===== config.mk =====
export PLATFORM = asap7
export DESIGN_NAME = execute_muldiv
export DESIGN_NICKNAME = d
export VERILOG_FILES = /design/src/rtl/execute_muldiv.sv
export SDC_FILE = /design/constraint.sdc
export NUM_CORES = 1
export LEC_CHECK = 0
export ABC_AREA = 1
export ABC_CLOCK_PERIOD_IN_PS = 1395
export BUFFER_PORTS_ARGS = -buffer_cell BUFx3_ASAP7_75t_R
export CORE_ASPECT_RATIO = 2
export CORE_MARGIN = 2
export CORE_UTILIZATION = 50
export CORNER = TC
export CTS_BUF_LIST = BUFx4_ASAP7_75t_R BUFx8_ASAP7_75t_R
export DETAILED_ROUTE_END_ITERATION = 10
export MAX_ROUTING_LAYER = M5
export PLACE_DENSITY = 0.76
export SLEW_MARGIN = 20
export SYNTH_ARGS = -nofsm -noshare
export SYNTH_HDL_FRONTEND = slang
export SYNTH_SLANG_ARGS = --single-unit

===== constraint.sdc =====
# times in ps, capacitances in fF
create_clock -name clk -period 1395 [get_ports clk]
set_input_delay 418.5 -clock clk [delete_from_list [all_inputs] [get_ports clk]]
set_output_delay 418.5 -clock clk [all_outputs]
set_load 1 [all_outputs]

===== src/rtl/execute_muldiv.sv =====
// Iterative RV32M/RV64M multiply/divide unit: shift-add multiply, restoring divide,
// STEP_BITS result bits per cycle. Define MULDIV_EARLY_OUT_EN to finish trivial cases in one cycle.
module execute_muldiv #(
    parameter int XLEN      = 32,
    parameter int STEP_BITS = 1
) (
    input  logic            clk,
    input  logic            reset,
    input  logic            flush,
    input  logic [6:0]      decode_opcode,
    input  logic [2:0]      decode_funct3,
    input  logic [6:0]      decode_funct7,
    input  logic [XLEN-1:0] read_rs1_val,
    input  logic [XLEN-1:0] read_rs2_val,
    input  logic            read_valid,
    output logic            read_stall,
    output logic            processing,
    output logic            valid,
    input  logic            stall,
    output logic [XLEN-1:0] rd_val_out
);
    localparam int N  = XLEN / STEP_BITS;
    localparam int CW = $clog2(N) + 1;
    localparam logic [XLEN-1:0] MOST_NEG = {1'b1, {(XLEN-1){1'b0}}};
    localparam logic [XLEN-1:0] ALL_ONES = {XLEN{1'b1}};

    typedef enum logic [1:0] {IDLE = 2'd0, ITER = 2'd1, DONE = 2'd2} state_t;

    state_t            state_q, state_d;
    logic [CW-1:0]     cnt_q, cnt_d;
    logic [2*XLEN-1:0] acc_q, acc_d;
    logic [XLEN-1:0]   b_q, b_d;
    logic [2:0]        op_q, op_d;
    logic              neg_quo_q, neg_quo_d;
    logic              neg_rem_q, neg_rem_d;
    logic [XLEN-1:0]   result_q, result_d;

    logic              claim_s, is_div_s, a_sgn_s, b_sgn_s, a_neg_s, b_neg_s;
    logic              div_zero_s, div_ovf_s, early_s, special_s;
    logic [XLEN-1:0]   a_mag_s, b_mag_s, special_res_s;
    logic [XLEN+STEP_BITS-1:0]   mul_hi_s;
    logic [2*XLEN+STEP_BITS-1:0] mul_cat_s;
    logic [XLEN:0]     div_trial_s;
    logic [XLEN-1:0]   div_rem_s, div_quo_s;
    logic [2*XLEN-1:0] step_s, prod_s;
    logic [XLEN-1:0]   quo_s, rem_s, final_s;

    // Claim decode, operand magnitudes and single-cycle special cases.
    always_comb begin
        claim_s = read_valid && !flush && (decode_opcode == 7'b0110011) &&
                  (decode_funct7 == 7'b0000001) &&
                  ((state_q == IDLE) || ((state_q == DONE) && !stall));
        is_div_s = decode_funct3[2];
        if (is_div_s) begin
            a_sgn_s = ~decode_funct3[0];
            b_sgn_s = ~decode_funct3[0];
        end else begin
            a_sgn_s = (decode_funct3[1:0] == 2'b01) || (decode_funct3[1:0] == 2'b10);
            b_sgn_s = (decode_funct3[1:0] == 2'b01);
        end
        a_neg_s = a_sgn_s & read_rs1_val[XLEN-1];
        b_neg_s = b_sgn_s & read_rs2_val[XLEN-1];
        a_mag_s = a_neg_s ? -read_rs1_val : read_rs1_val;
        b_mag_s = b_neg_s ? -read_rs2_val : read_rs2_val;
        div_zero_s = is_div_s && (read_rs2_val == {XLEN{1'b0}});
        div_ovf_s  = is_div_s && !decode_funct3[0] && (read_rs1_val == MOST_NEG) &&
                     (read_rs2_val == ALL_ONES);
`ifdef MULDIV_EARLY_OUT_EN
        early_s = is_div_s ? (a_mag_s < b_mag_s)
                           : ((read_rs1_val == {XLEN{1'b0}}) || (read_rs2_val == {XLEN{1'b0}}));
`else
        early_s = 1'b0;
`endif
        special_s = div_zero_s || div_ovf_s || early_s;
        if (div_zero_s) begin
            special_res_s = decode_funct3[1] ? read_rs1_val : ALL_ONES;
        end else if (div_ovf_s) begin
            special_res_s = decode_funct3[1] ? {XLEN{1'b0}} : MOST_NEG;
        end else if (early_s && is_div_s && decode_funct3[1]) begin
            special_res_s = read_rs1_val;
        end else begin
            special_res_s = {XLEN{1'b0}};
        end
    end

    // One iteration: acc holds {partial product, multiplier} or {remainder, dividend/quotient}.
    always_comb begin
        mul_hi_s  = {{STEP_BITS{1'b0}}, acc_q[2*XLEN-1:XLEN]} +
                    ({{STEP_BITS{1'b0}}, b_q} * {{XLEN{1'b0}}, acc_q[STEP_BITS-1:0]});
        mul_cat_s = {mul_hi_s, acc_q[XLEN-1:0]};
        div_rem_s = acc_q[2*XLEN-1:XLEN];
        div_quo_s = acc_q[XLEN-1:0];
        div_trial_s = {(XLEN+1){1'b0}};
        for (int k = 0; k < STEP_BITS; k++) begin
            div_trial_s = {div_rem_s, div_quo_s[XLEN-1]};
            div_quo_s   = {div_quo_s[XLEN-2:0], 1'b0};
            if (div_trial_s >= {1'b0, b_q}) begin
                div_trial_s  = div_trial_s - {1'b0, b_q};
                div_quo_s[0] = 1'b1;
            end else begin
                div_quo_s[0] = 1'b0;
            end
            div_rem_s = div_trial_s[XLEN-1:0];
        end
        step_s  = op_q[2] ? {div_rem_s, div_quo_s} : mul_cat_s[2*XLEN+STEP_BITS-1:STEP_BITS];
        prod_s  = neg_quo_q ? -step_s : step_s;
        quo_s   = neg_quo_q ? -step_s[XLEN-1:0] : step_s[XLEN-1:0];
        rem_s   = neg_rem_q ? -step_s[2*XLEN-1:XLEN] : step_s[2*XLEN-1:XLEN];
        if (op_q[2]) begin
            final_s = op_q[1] ? rem_s : quo_s;
        end else begin
            final_s = (op_q[1:0] == 2'b00) ? prod_s[XLEN-1:0] : prod_s[2*XLEN-1:XLEN];
        end
    end

    // Next-state: flush beats a claim, a claim beats the current state's own progress.
    always_comb begin
        state_d   = state_q;
        cnt_d     = cnt_q;
        acc_d     = acc_q;
        b_d       = b_q;
        op_d      = op_q;
        neg_quo_d = neg_quo_q;
        neg_rem_d = neg_rem_q;
        result_d  = result_q;
        if (flush) begin
            state_d  = IDLE;
            result_d = {XLEN{1'b0}};
        end else if (claim_s) begin
            op_d      = decode_funct3;
            neg_quo_d = a_neg_s ^ b_neg_s;
            neg_rem_d = a_neg_s;
            b_d       = b_mag_s;
            acc_d     = {{XLEN{1'b0}}, a_mag_s};
            cnt_d     = CW'(N - 1);
            if (special_s) begin
                state_d  = DONE;
                result_d = special_res_s;
            end else begin
                state_d  = ITER;
                result_d = {XLEN{1'b0}};
            end
        end else begin
            case (state_q)
                ITER: begin
                    acc_d = step_s;
                    if (cnt_q == {CW{1'b0}}) begin
                        state_d  = DONE;
                        result_d = final_s;
                    end else begin
                        cnt_d = cnt_q - CW'(1);
                    end
                end
                DONE: begin
                    if (!stall) begin
                        state_d  = IDLE;
                        result_d = {XLEN{1'b0}};
                    end else begin
                        state_d = DONE;
                    end
                end
                IDLE: state_d = IDLE;
                default: begin
                    state_d  = IDLE;
                    result_d = {XLEN{1'b0}};
                end
            endcase
        end
    end

    // State and datapath registers.
    always_ff @(posedge clk or posedge reset) begin
        if (reset) begin
            state_q   <= IDLE;
            cnt_q     <= {CW{1'b0}};
            acc_q     <= {(2*XLEN){1'b0}};
            b_q       <= {XLEN{1'b0}};
            op_q      <= 3'b000;
            neg_quo_q <= 1'b0;
            neg_rem_q <= 1'b0;
            result_q  <= {XLEN{1'b0}};
        end else begin
            state_q   <= state_d;
            cnt_q     <= cnt_d;
            acc_q     <= acc_d;
            b_q       <= b_d;
            op_q      <= op_d;
            neg_quo_q <= neg_quo_d;
            neg_rem_q <= neg_rem_d;
            result_q  <= result_d;
        end
    end

    assign valid      = (state_q == DONE);
    assign rd_val_out = result_q;
    assign read_stall = (state_q != IDLE) && !((state_q == DONE) && !stall);
    assign processing = claim_s || (state_q != IDLE);
endmodule


==> results of run 1 <==
per-stage QoR:
stage / worst slack [ps] / hold WS, ps / instances / cell area [µm²] / power, µW
final: 355 / 59.1 / 3317 / 336 / 310
after global routing: 350 / 60.2 / 3317 / 336 / 317
after CTS: 357 / 58.8 / 3315 / 335 / 307
after detailed placement: 357 / 59.1 / 3285 / 331 / 209
after global placement: 359 / 58.8 / 3285 / 331 / 207
after floorplan: 371 / 56.4 / 3013 / 322 / 186
cell usage after synthesis (34+ instances only):
cell type / n
NAND3x1_ASAP7_75t_R: 34
DFFASRHQNx1_ASAP7_75t_R: 141
OA21x2_ASAP7_75t_R: 89
BUFx2_ASAP7_75t_R: 84
INVx1_ASAP7_75t_R: 421
AO21x1_ASAP7_75t_R: 217
NOR2x1_ASAP7_75t_R: 364
NAND2x1_ASAP7_75t_R: 357
AND3x1_ASAP7_75t_R: 55
AND2x2_ASAP7_75t_R: 101
XNOR2x2_ASAP7_75t_R: 37
AO22x1_ASAP7_75t_R: 50
AOI21x1_ASAP7_75t_R: 305
OAI21x1_ASAP7_75t_R: 241
XOR2x2_ASAP7_75t_R: 147
logic make-up (layout without fill, tap and decap cells):
family	Yosys count	after routing	synth area share (%)
fa+ha+maj	2	2	0.129
flops	141	141	16.9
simple gates	1043	1043	31.0
buf+inv	557	601	9.37
other cells	1	141	0.0139
compound gates	938	938	32.8
xor+xnor	191	191	9.74
state kept, by name, indices dropped and copies added (netlist names):
signal      count
b_q            32
rd_val_out     32
neg_quo_q       1
state_q         2
acc_q          64
cnt_q           6
neg_rem_q       1
op_q            3
cell type report:
cell class | count | area (µm²) | share of cell area [%]
flip-flops and latches | 141 | 53.5 | 15.9
repair buffers | 137 | 12.5 | 3.72
clock inverters | 9 | 0.991 | 0.295
multi-input cells | 2174 | 232 | 69.2
clock buffers | 21 | 3.46 | 1.03
tie cells | 141 | 6.17 | 1.84
well taps | 260 | 7.58 | 2.26
inverters | 434 | 19.3 | 5.75
worst max-delay path by stage:
stage                      end  slack (ps)  cells after the start
floorplan           processing         371                      6
global placement    processing         359                      7
detailed placement  processing         357                      7
CTS                 processing         357                      7
global route        processing         350                      7
finish              processing         355                      7
per-layer routing:
| layer | wire, µm | track usage, % | up-vias |
|---|---|---|---|
| M2 | 2330 | 19.5 | 14195 |
| M6 | 0 | - | 0 |
| M3 | 5530 | 32.4 | 1623 |
| M4 | 621 | 1.61 | 342 |
| M7 | 0 | - | - |
| M5 | 1030 | 9.03 | 0 |
| M1 | - | - | 9516 |
power breakdown:
| part | switching (µW) | internal [µW] | total, µW |
|---|---|---|---|
| logic | 69.0 | 47.1 | 116 |
| registers | 4.00 | 88.3 | 92.3 |
| clock network | 50.6 | 50.4 | 101 |
critical path: stages:
cell,delay (ps)
BUFx3_ASAP7_75t_R,13
INVx1_ASAP7_75t_R,7
OR4x1_ASAP7_75t_R,32
OR5x1_ASAP7_75t_R,46
NOR2x1_ASAP7_75t_R,56
OR3x1_ASAP7_75t_R,29
BUFx3_ASAP7_75t_R,17
==> results.toml, run 1 <==
[run_status]
outcome = "completed"

[floorplan]
core_area_um2 = 620
floorplan.die.width_um = 21.8
std_cell_rows = 130
die_y_um = 39.5
design.die.area_um2 = 860
starting_density_of_the_core_pct = 50.9
ioPinCount = 121

[finish]
layout_commonest_cell = "INVx1_ASAP7_75t_R"
area.growth.synth_to_final_pct = 6.46
fillers = 3400
most_frequent_cells_in_the_layout = "INVx1_ASAP7_75t_R, NOR2x1_ASAP7_75t_R, NAND2x1_ASAP7_75t_R"
post_route_cells_drive_above_1_share_pct = 20.0
finalNetCount = 3134
layout.core_utilization_pct = 54.2
antenna_cells_inserted = 0

[yosys]
synthDistinctLibCells = 45
synth-seq-area-share_pct = 16.9
ys.warnings.count = 1
yosys_register_bits = 141
ys.flop_type = "DFFASRHQNx1_ASAP7_75t_R"
avgSynthCellArea_um2 = 0.110
syn-instance-count = 2873
synth.area.top_cells = "DFFASRHQNx1_ASAP7_75t_R, AOI21x1_ASAP7_75t_R, NOR2x1_ASAP7_75t_R, NAND2x1_ASAP7_75t_R, OAI21x1_ASAP7_75t_R"
synth_top_area_share_pct = 16.9
yosysTopAreaCell = "DFFASRHQNx1_ASAP7_75t_R"
synth-async-reset-ratio_pct = 100
syn_area_um2 = 316

[global_route]
global_route.usage.total_pct = 17.0
grt_max_degree = 76
first_global_vias = 24159
grt_pass1_wl_um = 13900
remaining_overflow_grt = 0

[setup_path]
worst_ep_required_time_ps = 977
crit_start = "decode_opcode[5]"
startpoint_type = "input pin"
crit-reg2reg-launch = "acc_q[32]$_DFFE_PP0P_"
arrival_ps = 621
critical_path_peak_fanout = 14
worst_r2r_endpoint = "rd_val_out[26]$_DFFE_PP0P_"
start_to_end_type_of_the_worst_setup_path = "input pin to primary output"
worst-r2r-setup-slack_ps = 564
cp-end-kind = "primary output"
r2r.worst_path.cells = 21

[min_path]
min_delay_path_depth = 1
hold-path-endpoint = "rd_val_out[6]$_DFFE_PP0P_"
worst_hold_startpoint = "rd_val_out[6]$_DFFE_PP0P_"
worst_hold_path_type = "flip-flop to flip-flop"

[sta]
hold_viol_final = 0
fin_skew_ps = 6.47
fin_tns_setup_ps = 0
transition_time_of_the_tightest_slew_check_pin_ps = 306
setup_violations_final = 0
drv_slew = 0
timing.final.crit_period_ps = 1040
max_freq_mhz = 962
finalCritPeriodShare_pct = 74.5
slew_headroom_pct = 4.33
rsz0062_at_grt = "false"

[detailed_routing]
dr.first_iter.drc_count = 373
post-route-drc-count = 0
antenna_left = 0
routed_wire_length_per_instance_um = 2.87
drt_wl_total_um = 9510
vias = 25676
drt_first_pass_iters = 5
routed_via_density = 7.74

[pwr]
power.ir.vdd_worst_v = 0.000721
p_leak_uw = 0.300
cellPowerDensity_nw_per_um2 = 922

[clocking]
post_cts_resized = 0
clk_latency_ps = 70
max-clock-path-buffers = 2
ctsHoldBuffers = 0
numCtsBuffers = 17
cts_num_sinks = 141
cts_setup_buffers = 0
clk_root_buffer_cell = "BUFx8_ASAP7_75t_R"
worst_setup_hold_path_clk_slew_ps = 16
cts_tree = "done"
ctsHtreeMaxLevel = 4

[flow_run]
max_cap_viol_count = 0

[placement]
numPortBuffers = 120
place_congestion = 0.774
place.detailed.hpwl_um = 8020
Power figures use the tool's default switching activity.
==> run 2: changes to the inputs <==
ABC_CLOCK_PERIOD_IN_PS = 1009   (was 1395)
clock period = 1009 ps   (was 1395 ps; I/O delays follow)
==> results.toml, run 2 (synthesis results as in run 1) <==
[run_status]
outcome = "completed"

[global_route]
grt_max_degree = 95
global_route.usage.total_pct = 16.9
remaining_overflow_grt = 0
first_global_vias = 24138
grt_pass1_wl_um = 13800

[flow_run]
max_cap_viol_count = 0

[floorplan]
die_y_um = 39.5
starting_density_of_the_core_pct = 50.9
core_area_um2 = 620
floorplan.die.width_um = 21.8
ioPinCount = 121
design.die.area_um2 = 860
std_cell_rows = 130

[detailed_routing]
routed_via_density = 7.71
drt_first_pass_iters = 4
dr.first_iter.drc_count = 468
vias = 25623
antenna_left = 0
post-route-drc-count = 0
routed-wl-m4_um = 640
drt_wl_total_um = 9460
wl_m2_um = 2360
dr_wl_m3_um = 5380
routed_wire_length_per_instance_um = 2.85

[setup_path]
cpMaxStageDelayCell = "OR3x1_ASAP7_75t_R"
crit_start = "read_rs2_val[1]"
maximum_single_stage_delay_on_the_critical_path_ps = 49
worst_path_dominant_cell_family = "simple AND/OR/NAND/NOR gates"
start_to_end_type_of_the_worst_setup_path = "input pin to flip-flop"
ordered_list_of_cells_on_the_worst_path = "BUFx3, NOR2x1, AND2x2, AND4x1, AND3x1, NAND2x1, NOR2x1, AND3x1, AND3x1, AND3x1, NAND2x1, NOR2x1, NAND2x1, OR3x1, NOR2x1, BUFx6f, AOI21x1, AOI21x1"
crit-reg2reg-launch = "acc_q[0]$_DFFE_PP0P_"
critical_path_peak_fanout = 24
startpoint_type = "input pin"
worst-r2r-setup-slack_ps = 207
worst_ep_required_time_ps = 1059
cp-end-kind = "flip-flop"
critical_path_buf_inv_count = 2
arrival_ps = 860

[min_path]
worst_hold_startpoint = "rd_val_out[2]$_DFFE_PP0P_"
worst_hold_path_type = "flip-flop to flip-flop"

[sta]
setup_violations_final = 0
fin_skew_ps = 17.1
max_freq_mhz = 1230
finalCritPeriodShare_pct = 80.3
rsz0062_at_grt = "false"
drv_slew = 0
fin_tns_setup_ps = 0
timing.final.crit_period_ps = 811
timing.hold.ws_ps = 62.0
slew_headroom_pct = 18.7
hold_viol_final = 0
transition_time_of_the_tightest_slew_check_pin_ps = 260

[clocking]
cts_setup_buffers = 0
cts_num_sinks = 141
worst_setup_hold_path_clk_slew_ps = 20
cts_tree = "done"
numCtsBuffers = 17
clk_latency_ps = 80
post_cts_resized = 0
clk_root_buffer_cell = "BUFx8_ASAP7_75t_R"
ctsHoldBuffers = 0
max-clock-path-buffers = 2
ctsHtreeMaxLevel = 4

[finish]
finalNetCount = 3139
top_register = "acc_q"
flip_flop_count_of_the_largest_register_all_copies_and_words_added = 64
most_frequent_cells_in_the_layout = "INVx1_ASAP7_75t_R, NOR2x1_ASAP7_75t_R, NAND2x1_ASAP7_75t_R"
area.growth.synth_to_final_pct = 7.26
layout.core_utilization_pct = 54.6
final_cells = 3324
layout_commonest_cell = "INVx1_ASAP7_75t_R"
antenna_cells_inserted = 0
post_route_cells_drive_above_1_share_pct = 20.2

[pwr]
cellPowerDensity_nw_per_um2 = 1310
p_leak_uw = 0.304
p_total_uw = 443
power.ir.vdd_worst_v = 0.000691

[placement]
place_congestion = 0.789
place.detailed.instances = 3290
place.detailed.hpwl_um = 7930
numPortBuffers = 120
run 2: changes by cell type in the layout (fill, tap and decap cells not counted):
cell                      delta
INVx8_ASAP7_75t_R            +2
BUFx6f_ASAP7_75t_R           +4
INVx5_ASAP7_75t_R            -1
CKINVDCx6p67_ASAP7_75t_R     +2
INVx4_ASAP7_75t_R            -1
BUFx4_ASAP7_75t_R            -3
INVx2_ASAP7_75t_R            -1
BUFx24_ASAP7_75t_R           +2
INVx3_ASAP7_75t_R            -2
BUFx3_ASAP7_75t_R            +1
CKINVDCx5p33_ASAP7_75t_R     +1
CKINVDCx8_ASAP7_75t_R        +2
INVx6_ASAP7_75t_R            +3
BUFx16f_ASAP7_75t_R          -2
run 2: where the power goes:
group	switching, µW	internal, µW	leakage [µW]	total (µW)
Sequential	6.11	122	0.0236	128
Clock	84.9	70.8	0.00656	156
Combinational	94.4	64.5	0.274	159
Total	185	257	0.304	443
run 2: routing by layer:
| metal | share of wire (%) | global-route usage (%) | vias up |
|---|---|---|---|
| M6 | 0 | - | 0 |
| M7 | 0 | - | - |
| M2 | 25 | 19.7 | 14075 |
| M5 | 11 | 9.34 | 0 |
| M3 | 57 | 31.4 | 1620 |
| M1 | - | - | 9529 |
| M4 | 6.8 | 1.99 | 399 |
run 2: per-stage QoR:
stage	setup slack [ps]	instance area, µm²
global placement	147	332
detailed placement	138	332
finish	198	338
CTS	218	338
floorplan	217	322
global route	188	338
run 2: layout make-up:
class / count / area, µm²
Fill cell: 3316 / 281
Multi-Input combinational cell: 2174 / 232
Sequential cell: 141 / 53.5
Inverter: 434 / 19.3
Timing Repair Buffer: 142 / 13.4
Tap cell: 260 / 7.58
Tie cell: 141 / 6.17
Clock buffer: 18 / 3.15
Clock inverter: 14 / 2.90
run 2: worst paths after layout:
| path | cells past startpoint | endpoint |
|---|---|---|
| worst max-delay path | 18 | rd_val_out[20]$_DFFE_PP0P_ |
| worst min-delay path | 1 | rd_val_out[2]$_DFFE_PP0P_ |
| worst max register to register | 23 | rd_val_out[20]$_DFFE_PP0P_ |
| worst min register to register | 1 | rd_val_out[2]$_DFFE_PP0P_ |
| max in group asynchronous | 3 | rd_val_out[19]$_DFFE_PP0P_ |
| min in group asynchronous | 2 | b_q[31]$_DFFE_PP0P_ |
run 2: worst reg2reg max path: stages, from the launching register on:
cell and delay (ps):
DFFASRHQNx1_ASAP7_75t_R 125, BUFx3_ASAP7_75t_R 63, NOR2x1_ASAP7_75t_R 25, INVx1_ASAP7_75t_R 17, FAx1_ASAP7_75t_R 36, AOI211x1_ASAP7_75t_R 51
NOR2x1_ASAP7_75t_R 35, AOI21x1_ASAP7_75t_R 38, NOR2x1_ASAP7_75t_R 29, OR3x1_ASAP7_75t_R 22, AOI21x1_ASAP7_75t_R 16, AOI21x1_ASAP7_75t_R 50
INVx1_ASAP7_75t_R 42, NOR2x1_ASAP7_75t_R 35, NAND2x1_ASAP7_75t_R 21, NOR2x2_ASAP7_75t_R 19, INVx2_ASAP7_75t_R 13, NOR2x1_ASAP7_75t_R 23
NOR2x1_ASAP7_75t_R 23, AOI21x1_ASAP7_75t_R 21, OAI21x1_ASAP7_75t_R 19, AOI21x1_ASAP7_75t_R 16, NAND2x1_ASAP7_75t_R 19, AOI21x1_ASAP7_75t_R 15
==> run 3: changes to the inputs <==
ABC_AREA = 0   (was 1)
ABC_CLOCK_PERIOD_IN_PS = 670   (was 1009)
PLACE_DENSITY = 0.79   (was 0.76)
clock period = 670 ps   (was 1009 ps; I/O delays follow)
==> results.toml, run 3 <==
[floorplan]
design.die.area_um2 = 795
die_y_um = 37.9
floorplan.die.width_um = 21.0
core_area_um2 = 570
std_cell_rows = 125
starting_density_of_the_core_pct = 50.5
ioPinCount = 121

[finish]
finalNetCount = 2958
top_register = "acc_q"
combined_area_of_the_multi_input_logic_cells_um2 = 216
most_frequent_cells_in_the_layout = "BUFx3_ASAP7_75t_R, AO21x1_ASAP7_75t_R, XNOR2x2_ASAP7_75t_R"
layout_commonest_cell = "BUFx3_ASAP7_75t_R"
post_route_cells_drive_above_1_share_pct = 47.0
layout.core_utilization_pct = 59.5
area.growth.synth_to_final_pct = 18.0
flip_flop_count_of_the_largest_register_all_copies_and_words_added = 64
fillers = 2907
ff_latch_area_um2 = 53.5
antenna_cells_inserted = 0

[yosys]
syn-instance-count = 2413
syn_area_um2 = 288
synth.area.top_cells = "DFFASRHQNx1_ASAP7_75t_R, XNOR2x2_ASAP7_75t_R, AO21x1_ASAP7_75t_R, OA21x2_ASAP7_75t_R, BUFx2_ASAP7_75t_R"
synthDistinctLibCells = 40
synth-seq-area-share_pct = 18.6
synth-async-reset-ratio_pct = 100
netlist_top_cells_count = "AO21x1_ASAP7_75t_R, XNOR2x2_ASAP7_75t_R, BUFx2_ASAP7_75t_R"
ys.flop_type = "DFFASRHQNx1_ASAP7_75t_R"
yosysMostFrequentCell = "AO21x1_ASAP7_75t_R"
avgSynthCellArea_um2 = 0.119
ys.warnings.count = 1
yosys_register_bits = 141
yosysTopAreaCell = "DFFASRHQNx1_ASAP7_75t_R"
synth_top_area_share_pct = 18.6

[setup_path]
cp-end-kind = "flip-flop"
endpoint = "rd_val_out[26]$_DFFE_PP0P_"
path_common_cell = "OR4x1_ASAP7_75t_R"
crit-reg2reg-launch = "acc_q[0]$_DFFE_PP0P_"
crit_start = "read_rs2_val[0]"
r2r.worst_path.cells = 18
arrival_ps = 753
worst-r2r-setup-slack_ps = -20
cpMaxStageDelayCell = "OR5x1_ASAP7_75t_R"
worst_r2r_endpoint = "rd_val_out[25]$_DFFE_PP0P_"
ordered_list_of_cells_on_the_worst_path = "BUFx12f, OR5x1, OR4x1, OR4x1, OR4x1, OR5x1, OR4x1, OR3x1, OR2x2, OR5x1, OR4x1, INVx1, BUFx3, AND2x4, OA21x2, AO21x1, AO21x1"
critical_path_buf_inv_count = 3
critical_path_peak_fanout = 6
worst_ep_required_time_ps = 718
worst_path_dominant_cell_family = "simple AND/OR/NAND/NOR gates"
number_of_logic_stages_on_the_critical_path_including_buffering = 17
startpoint_type = "input pin"
start_to_end_type_of_the_worst_setup_path = "input pin to flip-flop"
maximum_single_stage_delay_on_the_critical_path_ps = 51

[sta]
hold_viol_final = 0
transition_time_of_the_tightest_slew_check_pin_ps = 259
timing.hold.ws_ps = 56.6
finalCritPeriodShare_pct = 105
drv_slew = 0
max_freq_mhz = 1420
timing.final.crit_period_ps = 705
fin_skew_ps = 5.68
fin_tns_setup_ps = -793
setup_violations_final = 33
slew_headroom_pct = 19.0
final_critical_path_setup_slack_ps = -35.2
rsz0062_at_grt = "true"

[pwr]
power.ir.vdd_worst_v = 0.00176
cellInternalPower_uw = 673
p_total_uw = 1120
cellPowerDensity_nw_per_um2 = 3300
clock_power_share_pct = 19.8
p_sw_share_pct = 39.9
power.sequential.fraction_pct = 20.7
p_leak_uw = 0.321
comb_power_share_pct = 59.4
net-switching-power_uw = 448

[clocking]
max-clock-path-buffers = 2
clk_root_buffer_cell = "BUFx8_ASAP7_75t_R"
cts_num_sinks = 141
cts_tree = "done"
numCtsBuffers = 17
ctsHtreeMaxLevel = 4
worst_setup_hold_path_clk_slew_ps = 17
clk_latency_ps = 70

[global_route]
first_global_vias = 23712
global_route.usage.total_pct = 17.7
grt_pass1_wl_um = 13500
remaining_overflow_grt = 0
grt_max_degree = 100

[min_path]
worst_hold_path_type = "flip-flop to flip-flop"

[detailed_routing]
antenna_left = 0
routed_via_density = 8.32
vias = 26062
drt_wl_total_um = 9280
post-route-drc-count = 0
drt_first_pass_iters = 6
dr.first_iter.drc_count = 544
routed_wire_length_per_instance_um = 2.96

[run_status]
violations_in_the_final_reports = "setup timing"
outcome = "finished with violations"

[flow_run]
max_cap_viol_count = 0

[placement]
place_congestion = 0.808
pre_cts_ws_ps = -115
numPortBuffers = 120
place.detailed.hpwl_um = 7510
-- run 3: changes by cell type after synthesis, sizes merged, moves of 71 or more --
| cell | previous run | this run |
|---|---|---|
| XOR2 | 149 | 52 |
| AOI21 | 305 | 56 |
| NAND2 | 370 | 133 |
| OAI21 | 241 | 50 |
| XNOR2 | 42 | 219 |
| NOR2 | 381 | 68 |
| OR3 | 32 | 118 |
| BUF | 123 | 194 |
| AND3 | 56 | 142 |
| INV | 434 | 155 |
-- run 3: repair_timing --
action / 4_1_cts / 5_1_grt
hold buffers: 0 / 0
endpoints found under the setup margin: 33 / 33
gates resized for setup: 27 / 15
pin swaps: 48 / 29
gates cloned: 1 / 1
setup buffers: 14 / 15
-- run 3: how the worst min path moves through the flow --
stage,start,to,depth (start not counted)
floorplan,rd_val_out[23]$_DFFE_PP0P_,rd_val_out[23]$_DFFE_PP0P_,1
global placement,rd_val_out[21]$_DFFE_PP0P_,rd_val_out[21]$_DFFE_PP0P_,1
detailed placement,rd_val_out[29]$_DFFE_PP0P_,rd_val_out[29]$_DFFE_PP0P_,1
CTS,rd_val_out[29]$_DFFE_PP0P_,rd_val_out[29]$_DFFE_PP0P_,1
global route,rd_val_out[29]$_DFFE_PP0P_,rd_val_out[29]$_DFFE_PP0P_,1
finish,rd_val_out[29]$_DFFE_PP0P_,rd_val_out[29]$_DFFE_PP0P_,1
-- run 3: power by group through the flow --
stage                     Sequential [µW]  Clock, µW  Combinational, µW
after floorplan                       235          0                482
after global placement                237          0                630
after detailed placement              237          0                639
after CTS                             232        222                652
after global routing                  233        230                684
final                                 233        222                666
-- run 3: per-layer routing --
layer,vias up,track usage (%),routed length (µm)
M1,9398,-,-
M3,2057,33.6,5330
M2,14257,22.5,2350
M5,0,6.88,728
M4,350,2.05,868
M6,0,-,0
M7,-,-,0
-- run 3: worst register-to-register path, delay by kind of cell (launching register included) --
family	cells	stage delay, ps
buf+inv	2	49
flops	1	72
compound gates	8	258
fa+ha+maj	1	43
simple gates	6	212
xor+xnor	1	35
-- run 3: area by class of cell --
cell class | instances | share of cell area [%]
Tie cell | 141 | 1.82
Tap cell | 250 | 2.15
Sequential cell | 141 | 15.7
Clock buffer | 18 | 0.927
Timing Repair Buffer | 492 | 13.4
Multi-Input combinational cell | 1922 | 63.5
Inverter | 155 | 2.02
Clock inverter | 14 | 0.468
-- run 3: cell families (layout without fill, tap and decap cells) --
family          Yosys count  after routing  synth area share [%]
compound gates          763            763                  30.1
xor+xnor                271            271                  15.1
buf+inv                 349            679                  7.27
fa+ha+maj                30             30                  1.42
other cells               1            141                0.0152
simple gates            858            858                  27.5
flops                   141            141                  18.6
-- run 3: metrics by stage --
step / std cells / area (µm²)
final: 3133 / 340
after global routing: 3133 / 340
after CTS: 3116 / 337
after detailed placement: 3069 / 329
after global placement: 3069 / 329
after floorplan: 2553 / 296
